`config.mk`:
```
export PLATFORM = asap7
export DESIGN_NAME = store_sequencer
export DESIGN_NICKNAME = d
export VERILOG_FILES = /design/src/rtl/store_pkg.sv /design/src/rtl/store_agu.sv /design/src/rtl/store_sequencer.sv
export SDC_FILE = /design/constraint.sdc
export NUM_CORES = 1
export LEC_CHECK = 0
export ABC_CLOCK_PERIOD_IN_PS = 470
export BUFFER_PORTS_ARGS = -buffer_cell BUFx2_ASAP7_75t_R
export CAP_MARGIN = 0
export CORE_AREA = 1.2 1.2 19.3 19.5
export CORNER = BC
export DETAILED_ROUTE_END_ITERATION = 7
export DIE_AREA = 0 0 20.5 20.7
export GPL_ROUTABILITY_DRIVEN = 0
export PLACE_DENSITY = 0.59
export SLEW_MARGIN = 20
export SYNTH_ARGS = -nofsm -noshare
export SYNTH_HDL_FRONTEND = slang
export SYNTH_SLANG_ARGS = --single-unit
```
`constraint.sdc`:
```
# times in ps, capacitances in fF
create_clock -name clk -period 470 [get_ports clk]
set_clock_uncertainty 15 [all_clocks]
set_input_delay 23.5 -clock clk [delete_from_list [all_inputs] [get_ports clk]]
set_output_delay 23.5 -clock clk [all_outputs]
set_load 2 [all_outputs]
```
`src/rtl/store_pkg.sv`:
```
// Shared definitions for the store sequencer: state encodings, error codes,
// store opcode and instruction field positions.
package store_pkg;

  typedef logic [2:0] state_t;

  localparam state_t ST_IDLE   = 3'd0;
  localparam state_t ST_DECODE = 3'd1;
  localparam state_t ST_READ   = 3'd2;
  localparam state_t ST_MEM    = 3'd3;
  localparam state_t ST_DONE   = 3'd4;

  localparam logic [1:0] ERR_NONE    = 2'b00;
  localparam logic [1:0] ERR_OPCODE  = 2'b01;
  localparam logic [1:0] ERR_TIMEOUT = 2'b10;
  localparam logic [1:0] ERR_ALIGN   = 2'b11;

  localparam logic [3:0] STORE_OPCODE = 4'hA;

  localparam int INSTR_W  = 16;
  localparam int OP_MSB   = 15;
  localparam int OP_LSB   = 12;
  localparam int BASE_MSB = 11;
  localparam int BASE_LSB = 9;
  localparam int SRC_MSB  = 8;
  localparam int SRC_LSB  = 6;
  localparam int OFF_MSB  = 5;
  localparam int OFF_LSB  = 0;
  localparam int OFF_W    = OFF_MSB - OFF_LSB + 1;

endpackage

```
`src/rtl/store_agu.sv`:
```
// Address generation for stores: sign-extends the 6-bit offset, adds it to the
// base register (silent wrap-around) and flags word misalignment when enabled.
module store_agu
  import store_pkg::*;
#(
  parameter int ADDR_W      = 32,
  parameter bit ALIGN_CHECK = 1'b0
) (
  input  logic [ADDR_W-1:0] base,
  input  logic [OFF_W-1:0]  offset,
  output logic [ADDR_W-1:0] addr,
  output logic              misaligned
);

  logic [ADDR_W-1:0] offset_ext;

  assign offset_ext = {{(ADDR_W-OFF_W){offset[OFF_W-1]}}, offset};
  assign addr       = base + offset_ext;
  assign misaligned = ALIGN_CHECK && (addr[1:0] != 2'b00);

endmodule

```
`src/rtl/store_sequencer.sv`:
```
// Multi-cycle store controller: IDLE -> DECODE -> READ -> MEM -> DONE.
// Define STORE_ALIGN_CHECK_EN to reject stores whose address is not word aligned.
module store_sequencer
  import store_pkg::*;
#(
  parameter int         DATA_W   = 32,
  parameter int         ADDR_W   = 32,
  parameter int         REG_AW   = 3,
  parameter int         TIMEOUT  = 15,
  parameter logic [3:0] STORE_OP = STORE_OPCODE
) (
  input  logic                clk,
  input  logic                reset,
  input  logic                instr_valid,
  output logic                instr_ready,
  input  logic [INSTR_W-1:0]  instruction,
  output logic [REG_AW-1:0]   rf_raddr1,
  output logic [REG_AW-1:0]   rf_raddr2,
  input  logic [DATA_W-1:0]   rf_rdata1,
  input  logic [DATA_W-1:0]   rf_rdata2,
  output logic [ADDR_W-1:0]   mem_addr,
  output logic [DATA_W-1:0]   mem_wdata,
  output logic                mem_we,
  input  logic                mem_ready,
  output logic                busy,
  output logic                done,
  output logic                err,
  output logic [1:0]          err_code
);

`ifdef STORE_ALIGN_CHECK_EN
  localparam bit ALIGN_CHECK = 1'b1;
`else
  localparam bit ALIGN_CHECK = 1'b0;
`endif

  localparam int             CNT_W    = $clog2(TIMEOUT + 1);
  localparam logic [CNT_W-1:0] TMO_LAST = CNT_W'(TIMEOUT);

  state_t             state;
  logic [INSTR_W-1:0] instr_q;
  logic [REG_AW-1:0]  raddr1_q;
  logic [REG_AW-1:0]  raddr2_q;
  logic [ADDR_W-1:0]  mem_addr_q;
  logic [DATA_W-1:0]  mem_wdata_q;
  logic               mem_we_q;
  logic [CNT_W-1:0]   tmo_cnt;
  logic [CNT_W-1:0]   tmo_next;
  logic               err_q;
  logic [1:0]         err_code_q;

  logic [ADDR_W-1:0]  agu_addr;
  logic               misaligned;
  logic               op_illegal;
  logic               decode_err;
  logic               align_err;
  logic [REG_AW-1:0]  base_field;
  logic [REG_AW-1:0]  src_field;

  store_agu #(
    .ADDR_W      (ADDR_W),
    .ALIGN_CHECK (ALIGN_CHECK)
  ) u_agu (
    .base       (rf_rdata1[ADDR_W-1:0]),
    .offset     (instr_q[OFF_MSB:OFF_LSB]),
    .addr       (agu_addr),
    .misaligned (misaligned)
  );

  assign base_field = instr_q[BASE_MSB:BASE_LSB];
  assign src_field  = instr_q[SRC_MSB:SRC_LSB];
  assign op_illegal = (instr_q[OP_MSB:OP_LSB] != STORE_OP);
  assign tmo_next   = tmo_cnt + CNT_W'(1);

  // Decode and alignment faults are reported in the cycle they are detected;
  // the timeout fault is detected on the MEM exit edge and so comes from err_q.
  assign decode_err = (state == ST_DECODE) && op_illegal;
  assign align_err  = (state == ST_READ) && misaligned;

  assign err      = err_q | decode_err | align_err;
  assign err_code = decode_err ? ERR_OPCODE :
                    align_err  ? ERR_ALIGN  : err_code_q;

  // Register addresses must be visible during DECODE so the file returns data in READ.
  assign rf_raddr1 = (state == ST_DECODE && !op_illegal) ? base_field : raddr1_q;
  assign rf_raddr2 = (state == ST_DECODE && !op_illegal) ? src_field  : raddr2_q;

  assign instr_ready = (state == ST_IDLE);
  assign busy        = (state != ST_IDLE);
  assign done        = (state == ST_DONE);
  assign mem_addr    = mem_addr_q;
  assign mem_wdata   = mem_wdata_q;
  assign mem_we      = mem_we_q;

  // NOTE: all state below uses non-blocking assignments so every register
  // samples pre-edge values; the async reset also drops mem_we without a clock.
  always_ff @(posedge clk or posedge reset) begin
    if (reset) begin
      state       <= ST_IDLE;
      instr_q     <= '0;
      raddr1_q    <= '0;
      raddr2_q    <= '0;
      mem_addr_q  <= '0;
      mem_wdata_q <= '0;
      mem_we_q    <= 1'b0;
      tmo_cnt     <= '0;
      err_q       <= 1'b0;
      err_code_q  <= ERR_NONE;
    end else begin
      err_q <= 1'b0;
      case (state)
        ST_IDLE: begin
          if (instr_valid) begin
            instr_q    <= instruction;
            err_code_q <= ERR_NONE;
            tmo_cnt    <= '0;
            state      <= ST_DECODE;
          end
        end

        ST_DECODE: begin
          if (op_illegal) begin
            err_code_q <= ERR_OPCODE;
            state      <= ST_IDLE;
          end else begin
            raddr1_q <= base_field;
            raddr2_q <= src_field;
            state    <= ST_READ;
          end
        end

        ST_READ: begin
          if (misaligned) begin
            err_code_q <= ERR_ALIGN;
            state      <= ST_IDLE;
          end else begin
            mem_addr_q  <= agu_addr;
            mem_wdata_q <= rf_rdata2;
            mem_we_q    <= 1'b1;
            tmo_cnt     <= '0;
            state       <= ST_MEM;
          end
        end

        ST_MEM: begin
          // An acknowledge on the final wait cycle still wins over the timeout.
          if (mem_ready) begin
            mem_we_q <= 1'b0;
            state    <= ST_DONE;
          end else if (tmo_next == TMO_LAST) begin
            tmo_cnt    <= tmo_next;
            mem_we_q   <= 1'b0;
            err_q      <= 1'b1;
            err_code_q <= ERR_TIMEOUT;
            state      <= ST_IDLE;
          end else begin
            tmo_cnt <= tmo_next;
          end
        end

        ST_DONE: begin
          state <= ST_IDLE;
        end

        default: begin
          state    <= ST_IDLE;
          mem_we_q <= 1'b0;
        end
      endcase
    end
  end

endmodule

```
# Word-level counts from Yosys, hierarchy flattened
# Cells that the tools add are included.
[op_classes] addsub=2 multipliers=0 n_div=0 n_lt_le_gt_ge=0 n_eq_ne=11 shifts=0 muxes=22 n_bitwise=3 reduce_logical=14
[ops] cell="$add 32x32->32" n=1
[ops] cell="$mux 3" n=5
[ops] cell="$mux 2" n=6
[ops] cell="$pmux 3 s4" n=1
[ops] cell="$pmux 4 s3" n=1
[ops] cell="$reduce_bool 3->1" n=3
[ops] cell="$mux 4" n=2
[ops] cell="$ne 2x2->1 const B" n=4
[ops] cell="$reduce_and 2->1" n=4
[ops] cell="$eq 3x2->1 const B" n=2
[ops] cell="$pmux 2 s3" n=1
[ops] cell="$mux 1" n=5
[ops] cell="$reduce_and 5->1" n=1
[ops] cell="$add 4x1->4 const B" n=1
[ops] cell="$eq 4x4->1 const B" n=1
[ops] cell="$ne 4x4->1 const B" n=1
[ops] cell="$eq 3x1->1 const B" n=1
[ops] cell="$eq 3x3->1 const B" n=1
[ops] cell="$logic_not 3->1" n=1
[ops] cell="$ne 3x3->1 const B" n=1
[ops] cell="$pmux 1 s3" n=1
[ops] cell="$reduce_and 3->1" n=1
[ops] cell="$reduce_or 3->1" n=1
[ops] cell="$logic_and 1x1->1" n=2
[ops] cell="3 further kinds" n=4
[word_totals] register_bits=97 latch_bits=0 mem_bits_rw=0 rom_bits=0 input_bits=84 output_inout_bits=77 word_cells=62 n_memories=0

# Depth between registers and ports, before layout
# Gate-level depths: netlist (run 1).
[depth] word_depth=5 mapped_depth=10 depth_no_buf=10

# By module
# From an unflattened synthesis (run 1), not the netlist that was laid out.
[hier_totals] cells_unflattened=723 area_unflattened_um2=98.284
[modules_own_cells] module="store_sequencer" instances=1 cells_each=437 area_per_inst_um2=66.354 seq_area_each_um2=36.771
[modules_own_cells] module="store_agu" instances=1 cells_each=286 area_per_inst_um2=31.930 seq_area_each_um2=0.000

# Worst setup path after synthesis (run 1)
# No wires, ideal clock.
[synth_timing] path_type="register -> register" start="reg instr_q[0]" end="reg mem_addr_q[18], in the netlist mem_addr[18]" setup_ps=14.7 arrival_time_ps=226.8 t_required_ps=440.3 setup_slack_ps=213.5 path_stages_with_launch=11 n_path_buf=0 synth_period_minus_slack_ps=256.5 path_cell_list="DFFASRHQNx1 INVx1 AND2x2 FAx1 INVx1 MAJx2 AO211x2 AO32x1 AO32x1 XNOR2x2 AO21x1"
[synth_via] elab_chain_cells=1
[synth_lines] element="start: declaration" line="store_sequencer.sv:41" text="logic [INSTR_W-1:0] instr_q;"
[synth_lines] element="start signal: assignment" line="store_sequencer.sv:114" text="instr_q <= instruction;"
[synth_lines] element="$add 32x32->32" line="store_agu.sv:18" text="assign addr = base + offset_ext;"
[synth_lines] element="end signal: assignment" line="store_sequencer.sv:137" text="mem_addr_q <= agu_addr;"
[synth_lines] element="end: declaration" line="store_sequencer.sv:44" text="logic [ADDR_W-1:0] mem_addr_q;"
# Every way passes these cells.
# A chain may end at the register's enable or synchronous reset.

# Worst setup path after layout (run 1)
[layout_timing] start="reg state[0]" end="reg mem_addr_q[25], in the netlist mem_addr[25]"
[layout_via] elab_chain_cells=1
[layout_lines] element="start: declaration" line="store_sequencer.sv:40" text="state_t state;"
[layout_lines] element="start signal: assignment" line="store_sequencer.sv:99" text="state <= ST_IDLE;"
[layout_lines] element="start signal: assignment" line="store_sequencer.sv:117" text="state <= ST_DECODE;"
[layout_lines] element="start signal: assignment" line="store_sequencer.sv:124" text="state <= ST_IDLE;"
[layout_lines] element="$eq 3x2->1" line="store_sequencer.sv:111" text="case (state)"
# Every way passes these cells.

==> results of run 1 <==
## power breakdown
part | internal, mW | switching, mW | total (mW) | leakage [nW]
registers | 0.529 | 0.0727 | 0.601 | 11.4
clock network | 0.0814 | 0.115 | 0.196 | 1.44
logic | 0.719 | 0.649 | 1.37 | 54.0
## cells by family after synthesis
logic type,after synthesis,synth area share
buffers and inverters,160,0.0910
adders and majority gates,3,0.00468
AOI/OAI and AO/OA,196,0.217
and+or+nand+nor,242,0.231
other,1,0.000439
DFF,97,0.369
xor gates and xnor gates,54,0.0869
## sequential cells by signal (all words and copies together), names as in the netlist
name	cells
state	3
mem_we	1
err_q	1
raddr2_q	3
raddr1_q	3
tmo_cnt	4
mem_addr	32
mem_wdata	32
instr_q	16
err_code_q	2
## per-stage QoR
step	instances	setup slack, ps	power (mW)
floorplan	849	213	1.69
global route	1230	144	2.25
global placement	1089	160	1.92
CTS	1222	155	2.17
finish	1230	157	2.17
detailed placement	1089	158	1.93
## area by class of cell
type | instances | area [um2]
Clock buffer | 11 | 1.39
Clock inverter | 4 | 0.802
Fill cell | 1658 | 199
Inverter | 100 | 4.39
Multi-Input combinational cell | 495 | 53.9
Sequential cell | 97 | 36.8
Tap cell | 134 | 3.91
Tie cell | 97 | 4.24
Timing Repair Buffer | 292 | 21.9
## worst max-delay path: cells and delay by family (launching register included)
family / cells / cell delay (ps)
AO/OA/AOI/OAI: 2 / 72
buffers and inverters: 1 / 38
flip-flops: 1 / 69
AND/OR/NAND/NOR: 3 / 103
## repair_timing
| action | 4_1_cts | 5_1_grt |
|---|---|---|
| hold endpoints to repair | 54 | 32 |
| setup buffers | 0 | 0 |
| hold buffers | 118 | 6 |
## cell usage after synthesis (all sizes together)
| cell type | number | area, um2 |
|---|---|---|
| XNOR2 | 33 | 5.29 |
| OR4 | 26 | 2.65 |
| NAND2 | 38 | 3.32 |
| AO21 | 58 | 5.07 |
| OA22 | 2 | 0.292 |
| MAJ | 2 | 0.262 |
| AOI221 | 1 | 0.204 |
| FA | 1 | 0.204 |
| AND4 | 9 | 0.919 |
| AND5 | 7 | 0.816 |
| AO22 | 6 | 0.787 |
| OR5 | 4 | 0.467 |
| XOR2 | 21 | 3.37 |
| BUF | 60 | 4.69 |
| OA222 | 1 | 0.175 |
| OA211 | 8 | 0.933 |
| AND2 | 42 | 3.67 |
| OAI22 | 5 | 0.729 |
| AO211 | 4 | 0.933 |
| NOR3 | 6 | 0.962 |
| DFFASRHQN | 97 | 36.8 |
| AO221 | 3 | 0.437 |
| AO32 | 11 | 1.28 |
| AOI21 | 15 | 1.75 |
| OR3 | 45 | 3.94 |
| AND3 | 27 | 2.36 |
| OA21 | 66 | 6.74 |
| OR2 | 10 | 0.904 |
| NOR2 | 22 | 1.92 |
| OAI21 | 10 | 1.17 |
| TIEHI | 1 | 0.0437 |
| NAND3 | 6 | 1.09 |
| AOI22 | 3 | 0.437 |
| INV | 100 | 4.37 |
| AO31 | 3 | 0.700 |
## how the worst min path moves through the flow
stage | to | from | slack, ps | depth (start not counted)
after floorplan | instr_q[13] | instruction[13] | 13 | 1
after global placement | raddr1_q[2] | raddr1_q[2] | 22 | 1
after detailed placement | raddr1_q[2] | raddr1_q[2] | 23 | 1
after CTS | instr_q[4] | instr_valid | 0.4 | 4
after global routing | mem_addr[1] | rf_rdata1[1] | 0.4 | 5
final | mem_addr[1] | rf_rdata1[1] | 4 | 5
## layer usage
metal	up-vias	global-route usage	wire, um
M1	3127	-	-
M2	4443	0.168	1020
M3	467	0.132	1140
M4	106	0.0209	224
M5	0	0.0243	108
M6	0	0	0
M7	-	0	0
==> impl_metrics.toml, run 1 <==
[critical_path]
regToRegEndpoint = "mem_addr[25]"
critPathKind = "reg -> reg"
worstPathRequired_ps = 505
crit_end = "mem_addr[25]"
end_kind = "flip-flop"
ff2ff_path_depth = 6
crit_arrival_ps = 349
r2r-start = "state[0]"
startpoint_type = "flip-flop"
critical_path.startpoint = "state[0]"
crit_fanout = 37
cpMaxStageDelayCell = "DFFASRHQNx1"
crit_chain = "NAND2x1, BUFx3, NOR2x2, OA211x2, AO21x1, AND3x1"
max_stage_delay_ps = 69
r2r_slack_ps = 157

[drt]
post-route-drc-count = 0
drt-total-wl_um = 2500
final_antenna_net_count = 0
drt-pass1-iter-count = 4
vias = 8143
viasPerCell = 6.62
wire_per_inst_um = 2.03
drt_iter0_drc = 188

[timing]
relSlewSlack = 0.528
period_minus_slack_ps = 313
fmax_mhz = 3190
fin_crit_sh = 0.666
maxSlewViolCount = 0
timing.setup.tns_ps = 0
hold_violations = 0
report.final.setup_viol = 0
whs_ps = 3.60
worstMarginPinSlew_ps = 151
rsz0062_at_grt = "false"

[grt]
grt_pass1_vias = 7359
grt_start_max_net_pins = 68
groute.usage.overall = 0.0703
grt_pass1_wl_um = 3840
grt_overflow = 0

[placement]
dp_hpwl_um = 1850
numPortBuffers = 160
place_area_um2 = 115

[cells_and_area]
fin_nets = 1177
final_cell_mix = "284 x BUFx2, 99 x INVx1, 97 x DFFASRHQNx1, 97 x TIEHIx1, 66 x OA21x2"
layout_commonest_cell = "BUFx2"
antennaDiodeCount = 0
finalInstanceArea_um2 = 127
syn_to_final_growth_pct = 27.7
final_util = 0.390
drive_gt1_frac = 0.458

[job]
drv_cap = 0

[floorplanning]
die_h_um = 20.7
dieArea_um2 = 424
io_pins = 161
die_w_um = 20.5
core-area_um2 = 326
rows = 67
start_util = 0.306

[yosys]
synth_cells = 753
synth-seq-area-share = 0.369
netlist_area_um2 = 99.7
postSynthAreaPerCell_um2 = 0.132
yosysUniqueCellTypes = 40
synth_seq_cells = 97
ys_warn_count = 1

[clock_tree]
cts_root_buf = "BUFx4"
cts_buffers = 9
clk_pin_slew_ps = 23
ctsLongestPathBuffers = 2
cts.sinks = 97
cts_resized = 0
insertion_delay_ps = 51
cts_tree = "built"
h-tree-depth = 3

[min_path]
hold_class = "in -> reg"

[power]
power_density_mw_per_mm2 = 17000
total_leakage_power_nw = 66.9
vdd_drop_max_mv = 4.16

[run_status]
status = "complete, no violations"
Power figures use the tool's default switching activity.
==> inputs of run 2 (changes only) <==
- ABC_CLOCK_PERIOD_IN_PS: 470 -> 290
- clock period: 470 -> 290 ps (I/O delays scaled with it)
==> run 2 against run 1 <==
Net effect: clock-buffer cell count is 1 lower; first-iteration DRC count fell by 12%; register-to-register slack worse by 150 ps; flip-flop and latch count stayed put; sequential share of layout area decreased by 1.2 points; cell count rose by 5.7%; sequential power increased by 62%; worst setup slack got worse by 150 ps; largest cell class unchanged; highest routed layer unchanged.
==> impl_metrics.toml, run 2 (synthesis results as in run 1) <==
[run_status]
status = "complete, no violations"

[cells_and_area]
num-fill-cells = 1617
stdcell_count = 1300
antennaDiodeCount = 0
syn_to_final_growth_pct = 33.0
layout_commonest_cell = "BUFx2"
fin_nets = 1246
final_util = 0.406
final_cell_mix = "341 x BUFx2, 99 x INVx1, 97 x DFFASRHQNx1, 97 x TIEHIx1, 66 x OA21x2"
drive_gt1_frac = 0.491
finalInstanceArea_um2 = 133

[placement]
placed_cells = 1103
numPortBuffers = 160
place_area_um2 = 117
dp_hpwl_um = 1880

[critical_path]
cpMaxStageDelayCell = "DFFASRHQNx1"
r2r_slack_ps = 10
ff2ff_path_depth = 10
regToRegEndpoint = "mem_addr[31]"
r2r-start = "instr_q[5]"
critPathKind = "reg -> reg"
crit_family = "compound AO/OA/AOI/OAI gates"
startpoint_type = "flip-flop"
crit_chain = "BUFx6f, BUFx3, BUFx3, NAND3x1, OAI22x1, OAI21x1, OA21x2, AND3x1, AOI221x1, OA211x2"
crit_fanout = 19
worst-path-buf-inv = 3
max_stage_delay_ps = 51
worstPathRequired_ps = 321
cpMostUsedCell = "BUFx3"
crit_arrival_ps = 311
end_kind = "flip-flop"

[job]
drv_cap = 0

[clock_tree]
cts_setup_buffers = 0
h-tree-depth = 3
cts.sinks = 97
ctsLongestPathBuffers = 2
clk_pin_slew_ps = 25
cts_root_buf = "BUFx4"
cts_buffers = 9
insertion_delay_ps = 51
cts_tree = "built"

[min_path]
worstHoldEndpoint = "mem_addr[17]"
hold_depth = 4
hold_class = "in -> reg"
min_from = "rf_rdata1[17]"

[timing]
fin_crit_sh = 0.966
timing.setup.tns_ps = 0
hold_violations = 0
maxSlewViolCount = 0
period_minus_slack_ps = 280
report.final.setup_viol = 0
relSlewSlack = 0.615
worstMarginPinSlew_ps = 123
fmax_mhz = 3570
whs_ps = 2.78
rsz0062_at_grt = "false"

[drt]
vias = 8425
drt_iter0_drc = 166
drt-pass1-iter-count = 4
wire_per_inst_um = 1.98
viasPerCell = 6.48
final_antenna_net_count = 0
post-route-drc-count = 0
drt-total-wl_um = 2570

[floorplanning]
die_h_um = 20.7
start_util = 0.306
rows = 67
dieArea_um2 = 424
io_pins = 161
die_w_um = 20.5
core-area_um2 = 326

[grt]
groute.usage.overall = 0.0725
use_m2 = 0.169
grt.m3_usage = 0.142
grt_start_max_net_pins = 55
grt_overflow = 0
grt_pass1_wl_um = 3970
grt_pass1_vias = 7694
grt_util_m4 = 0.0213
grt_busiest_layer = "M2"

[power]
vdd_drop_max_mv = 5.31
total_leakage_power_nw = 72.3
power_density_mw_per_mm2 = 27000
run 2: worst register-to-register path: stages, from the launching register on:
cell	delay [ps]
DFFASRHQNx1	51
BUFx6f	25
BUFx3	30
BUFx3	26
NAND3x1	19
OAI22x1	18
OAI21x1	11
OA21x2	19
AND3x1	19
AOI221x1	13
OA211x2	29
run 2: worst max path at each step:
stage / from / endpoint / depth (start not counted)
2_1_floorplan: instr_q[0] / mem_addr[18] / 10
3_3_place_gp: instr_q[5] / mem_addr[31] / 10
3_5_place_dp: instr_q[5] / mem_addr[31] / 10
4_1_cts: state[0] / rf_raddr2[2] / 5
5_1_grt: instr_q[5] / mem_addr[31] / 10
6_report: instr_q[5] / mem_addr[31] / 10
run 2: per-stage QoR:
| step | setup slack [ps] | power [mW] |
|---|---|---|
| 3_3_place_gp | 23.5 | 3.17 |
| 2_1_floorplan | 33.5 | 2.74 |
| 5_1_grt | 2.24 | 3.72 |
| 6_report | 9.81 | 3.58 |
| 3_5_place_dp | 20.6 | 3.17 |
| 4_1_cts | 12.9 | 3.60 |
run 2: area by class of cell:
cell class,count,area [um2],area share
timing repair buffer,361,27.0,0.204
tap,134,3.91,0.0295
clock inverter,6,1.31,0.00990
tie,97,4.24,0.0320
clock buffer,10,1.09,0.00825
sequential,97,36.8,0.277
inverter,100,4.39,0.0331
multi-input combinational,495,53.9,0.406
run 2: layer usage:
metal  vias up  wire [um]
M2        4586       1010
M4         102        241
M6           0          0
M5           0         93
M1        3266          -
M7           -          0
M3         471       1230
run 2: what timing repair did:
item	CTS	global route
gates resized for setup	0	0
endpoints found under the hold margin	160	0
hold buffers	181	0
setup endpoints to repair	0	0
run 2: report_power, final:
part           internal, mW  total [mW]  switching (mW)
registers             0.857       0.975           0.118
clock network         0.110       0.310           0.200
logic                  1.22        2.30            1.08
total                  2.18        3.58            1.40
==> inputs of run 3 (changes only) <==
- CORE_AREA: 1.2 1.2 19.3 19.5 -> 1.2 1.2 19.2 19.4
- DIE_AREA: 0 0 20.5 20.7 -> 0 0 20.4 20.6
- SYNTH_HIERARCHICAL: default -> 1
- SYNTH_MINIMUM_KEEP_SIZE: default -> 0
==> run 3 against run 2 <==
Net effect: first-iteration DRC count is 19% lower; clock-buffer cell count is 1 higher; sequential power down 7.8%; design area down 2.3%; clock power hardly changed; global-route usage fell by 0.39 points; core utilization down 0.089 points; via count decreased by 5.0%; critical path type unchanged; critical endpoint is now mem_addr[26]; largest cell class unchanged.
==> impl_metrics.toml, run 3 <==
[timing]
report.final.setup_viol = 0
hold_violations = 0
worstMarginPinSlew_ps = 92.5
maxSlewViolCount = 0
relSlewSlack = 0.711
timing.setup.tns_ps = 0
fin_crit_sh = 0.984
rsz0062_at_grt = "true"
period_minus_slack_ps = 285
fmax_mhz = 3500

[cells_and_area]
antennaDiodeCount = 0
final_util = 0.405
drive_gt1_frac = 0.568
fin_nets = 1219
syn_to_final_growth_pct = 31.8
finalInstanceArea_um2 = 130
final_cell_mix = "336 x BUFx2, 104 x INVx1, 97 x DFFASRHQNx1, 97 x TIEHIx1, 92 x OA21x2"
layout_commonest_cell = "BUFx2"

[min_path]
hold_depth = 4
worstHoldEndpoint = "state[0]"
min_from = "instr_valid"
hold_class = "in -> reg"

[critical_path]
end_kind = "flip-flop"
startpoint_type = "flip-flop"
r2r-start = "instr_q[0]"
r2r_slack_ps = 5
ff2ff_path_depth = 12
crit_fanout = 4
critical_path.startpoint = "instr_q[0]"
critPathKind = "reg -> reg"
worstPathRequired_ps = 314
crit_arrival_ps = 309
regToRegEndpoint = "mem_addr[26]"

[placement]
place_area_um2 = 114
numPortBuffers = 160
dp_hpwl_um = 1700

[drt]
post-route-drc-count = 0
drt-m2-wl_um = 982
final_antenna_net_count = 0
vias = 8003
route.m3.wl_um = 1120
viasPerCell = 6.30
drt_iter0_drc = 135
drt-total-wl_um = 2390
wl_m4_um = 201
wire_per_inst_um = 1.88
drt-pass1-iter-count = 5

[power]
power_density_mw_per_mm2 = 25200
vdd_drop_max_mv = 4.77
total_leakage_power_nw = 73.2

[yosys]
ys_warn_count = 33
synth-seq-area-share = 0.374
yosysUniqueCellTypes = 50
postSynthAreaPerCell_um2 = 0.136
ys_top_cells_by_count = "107 x INVx1, 97 x DFFASRHQNx1, 92 x OA21x2"
netlist_area_um2 = 98.3
synth_area_leaders = "DFFASRHQNx1 37%, OA21x2 9.6%, XNOR2x2 7.3%"
synthArstFlopShare = 1.00
synth.largest_area_cell = "DFFASRHQNx1"
yosys_most_used_dff = "DFFASRHQNx1"
synth_cells = 723
synth_seq_cells = 97
synth_top_area_share = 0.374
synth_most_common_cell = "INVx1"

[grt]
grt_pass1_vias = 7409
grt_pass1_wl_um = 3740
grt_overflow = 0
groute.usage.overall = 0.0686
grt_start_max_net_pins = 56

[clock_tree]
clk_pin_slew_ps = 24
cts.sinks = 97
cts_tree = "built"
h-tree-depth = 3
cts_buffers = 9
ctsLongestPathBuffers = 2
insertion_delay_ps = 52
cts_root_buf = "BUFx4"

[floorplanning]
rows = 66
die_w_um = 20.4
dieArea_um2 = 420
start_util = 0.308
io_pins = 161
die_h_um = 20.6
core-area_um2 = 319

[job]
drv_cap = 0

[run_status]
status = "complete, no violations"
==> run 3: cell types whose count changed after synthesis, sizes merged, moves of 7 or more <==
cell,previous run,this run
AOI21,15,7
OA21,66,92
OR2,10,73
AND2,42,24
NAND2,38,16
XOR2,21,14
OAI21,10,3
AO21,58,41
INV,100,109
XNOR2,33,46
OR3,45,8
==> run 3: cell families (layout without fill, tap and decap cells) <==
| logic type | after synthesis | in the layout | synth area share |
|---|---|---|---|
| AND/OR/NAND/NOR | 210 | 210 | 0.198 |
| buffers and inverters | 163 | 483 | 0.111 |
| other | 2 | 98 | 0.000890 |
| adder cells (fa/ha/maj) | 4 | 4 | 0.00608 |
| AO/OA/AOI/OAI | 187 | 187 | 0.211 |
| flip-flops | 97 | 97 | 0.374 |
| XOR/XNOR | 60 | 60 | 0.0984 |
==> run 3: final cells by class <==
class / instances / area [um2]
fillers: 1639 / 190
multi-input cells: 461 / 50.7
flip-flops and latches: 97 / 36.8
repair buffers: 358 / 26.9
inverters: 109 / 4.91
tie cells: 98 / 4.29
well taps: 132 / 3.85
clock buffers: 11 / 1.17
clock inverters: 5 / 0.977
==> run 3: worst max path at each step <==
stage          cells after the start      endpoint  slack (ps)
2_1_floorplan                     12  mem_addr[26]           6
3_3_place_gp                      12  mem_addr[26]           6
3_5_place_dp                      12  mem_addr[26]           4
4_1_cts                           12  mem_addr[26]           2
5_1_grt                           12  mem_addr[26]          -4
6_report                          12  mem_addr[26]           5
==> run 3: through the flow <==
stage               total power [mW]  worst slack (ps)  hold slack, ps  cells
floorplan                       2.51              6.49            1.77    819
global placement                2.85              6.32            15.9   1071
detailed placement              2.85              3.84            15.9   1071
CTS                             3.26              2.10           0.159   1263
global route                    3.39             -4.12            1.31   1271
finish                          3.26              4.63            3.07   1271
==> run 3: per-layer routing <==
layer | part of all wire | global-route usage | up-vias
M6 | 0 | 0 | 0
M5 | 0.037 | 0.0215 | 2
M3 | 0.47 | 0.132 | 398
M2 | 0.41 | 0.159 | 4386
M4 | 0.084 | 0.0229 | 95
M7 | 0 | 0 | -
M1 | - | - | 3122
==> run 3: worst max-delay path: stages, from the launching register on <==
cell and delay, ps:
DFFASRHQNx1 42, INVx1 9, AND2x2 17, FAx1 20
INVx1 11, MAJx2 22, OA211x2 27, OR2x2 21
AOI22x1 15, OA31x2 24, XNOR2x2 20, OR2x2 14
OA21x2 15
==> run 3: timing repair <==
item | 4_1_cts | 5_1_grt
hold buffers | 174 | 1
resized for setup | 0 | 2
pin swaps | 3 | 16
setup buffers | 2 | 7
endpoints found under the hold margin | 95 | 1
setup endpoints to repair | 1 | 13
==> run 3: where the power goes <==
group	switching [mW]	internal [mW]	leakage, nW
clock network	0.196	0.111	1.32
registers	0.0884	0.810	11.1
logic	0.902	1.15	60.8
total	1.19	2.07	73.2
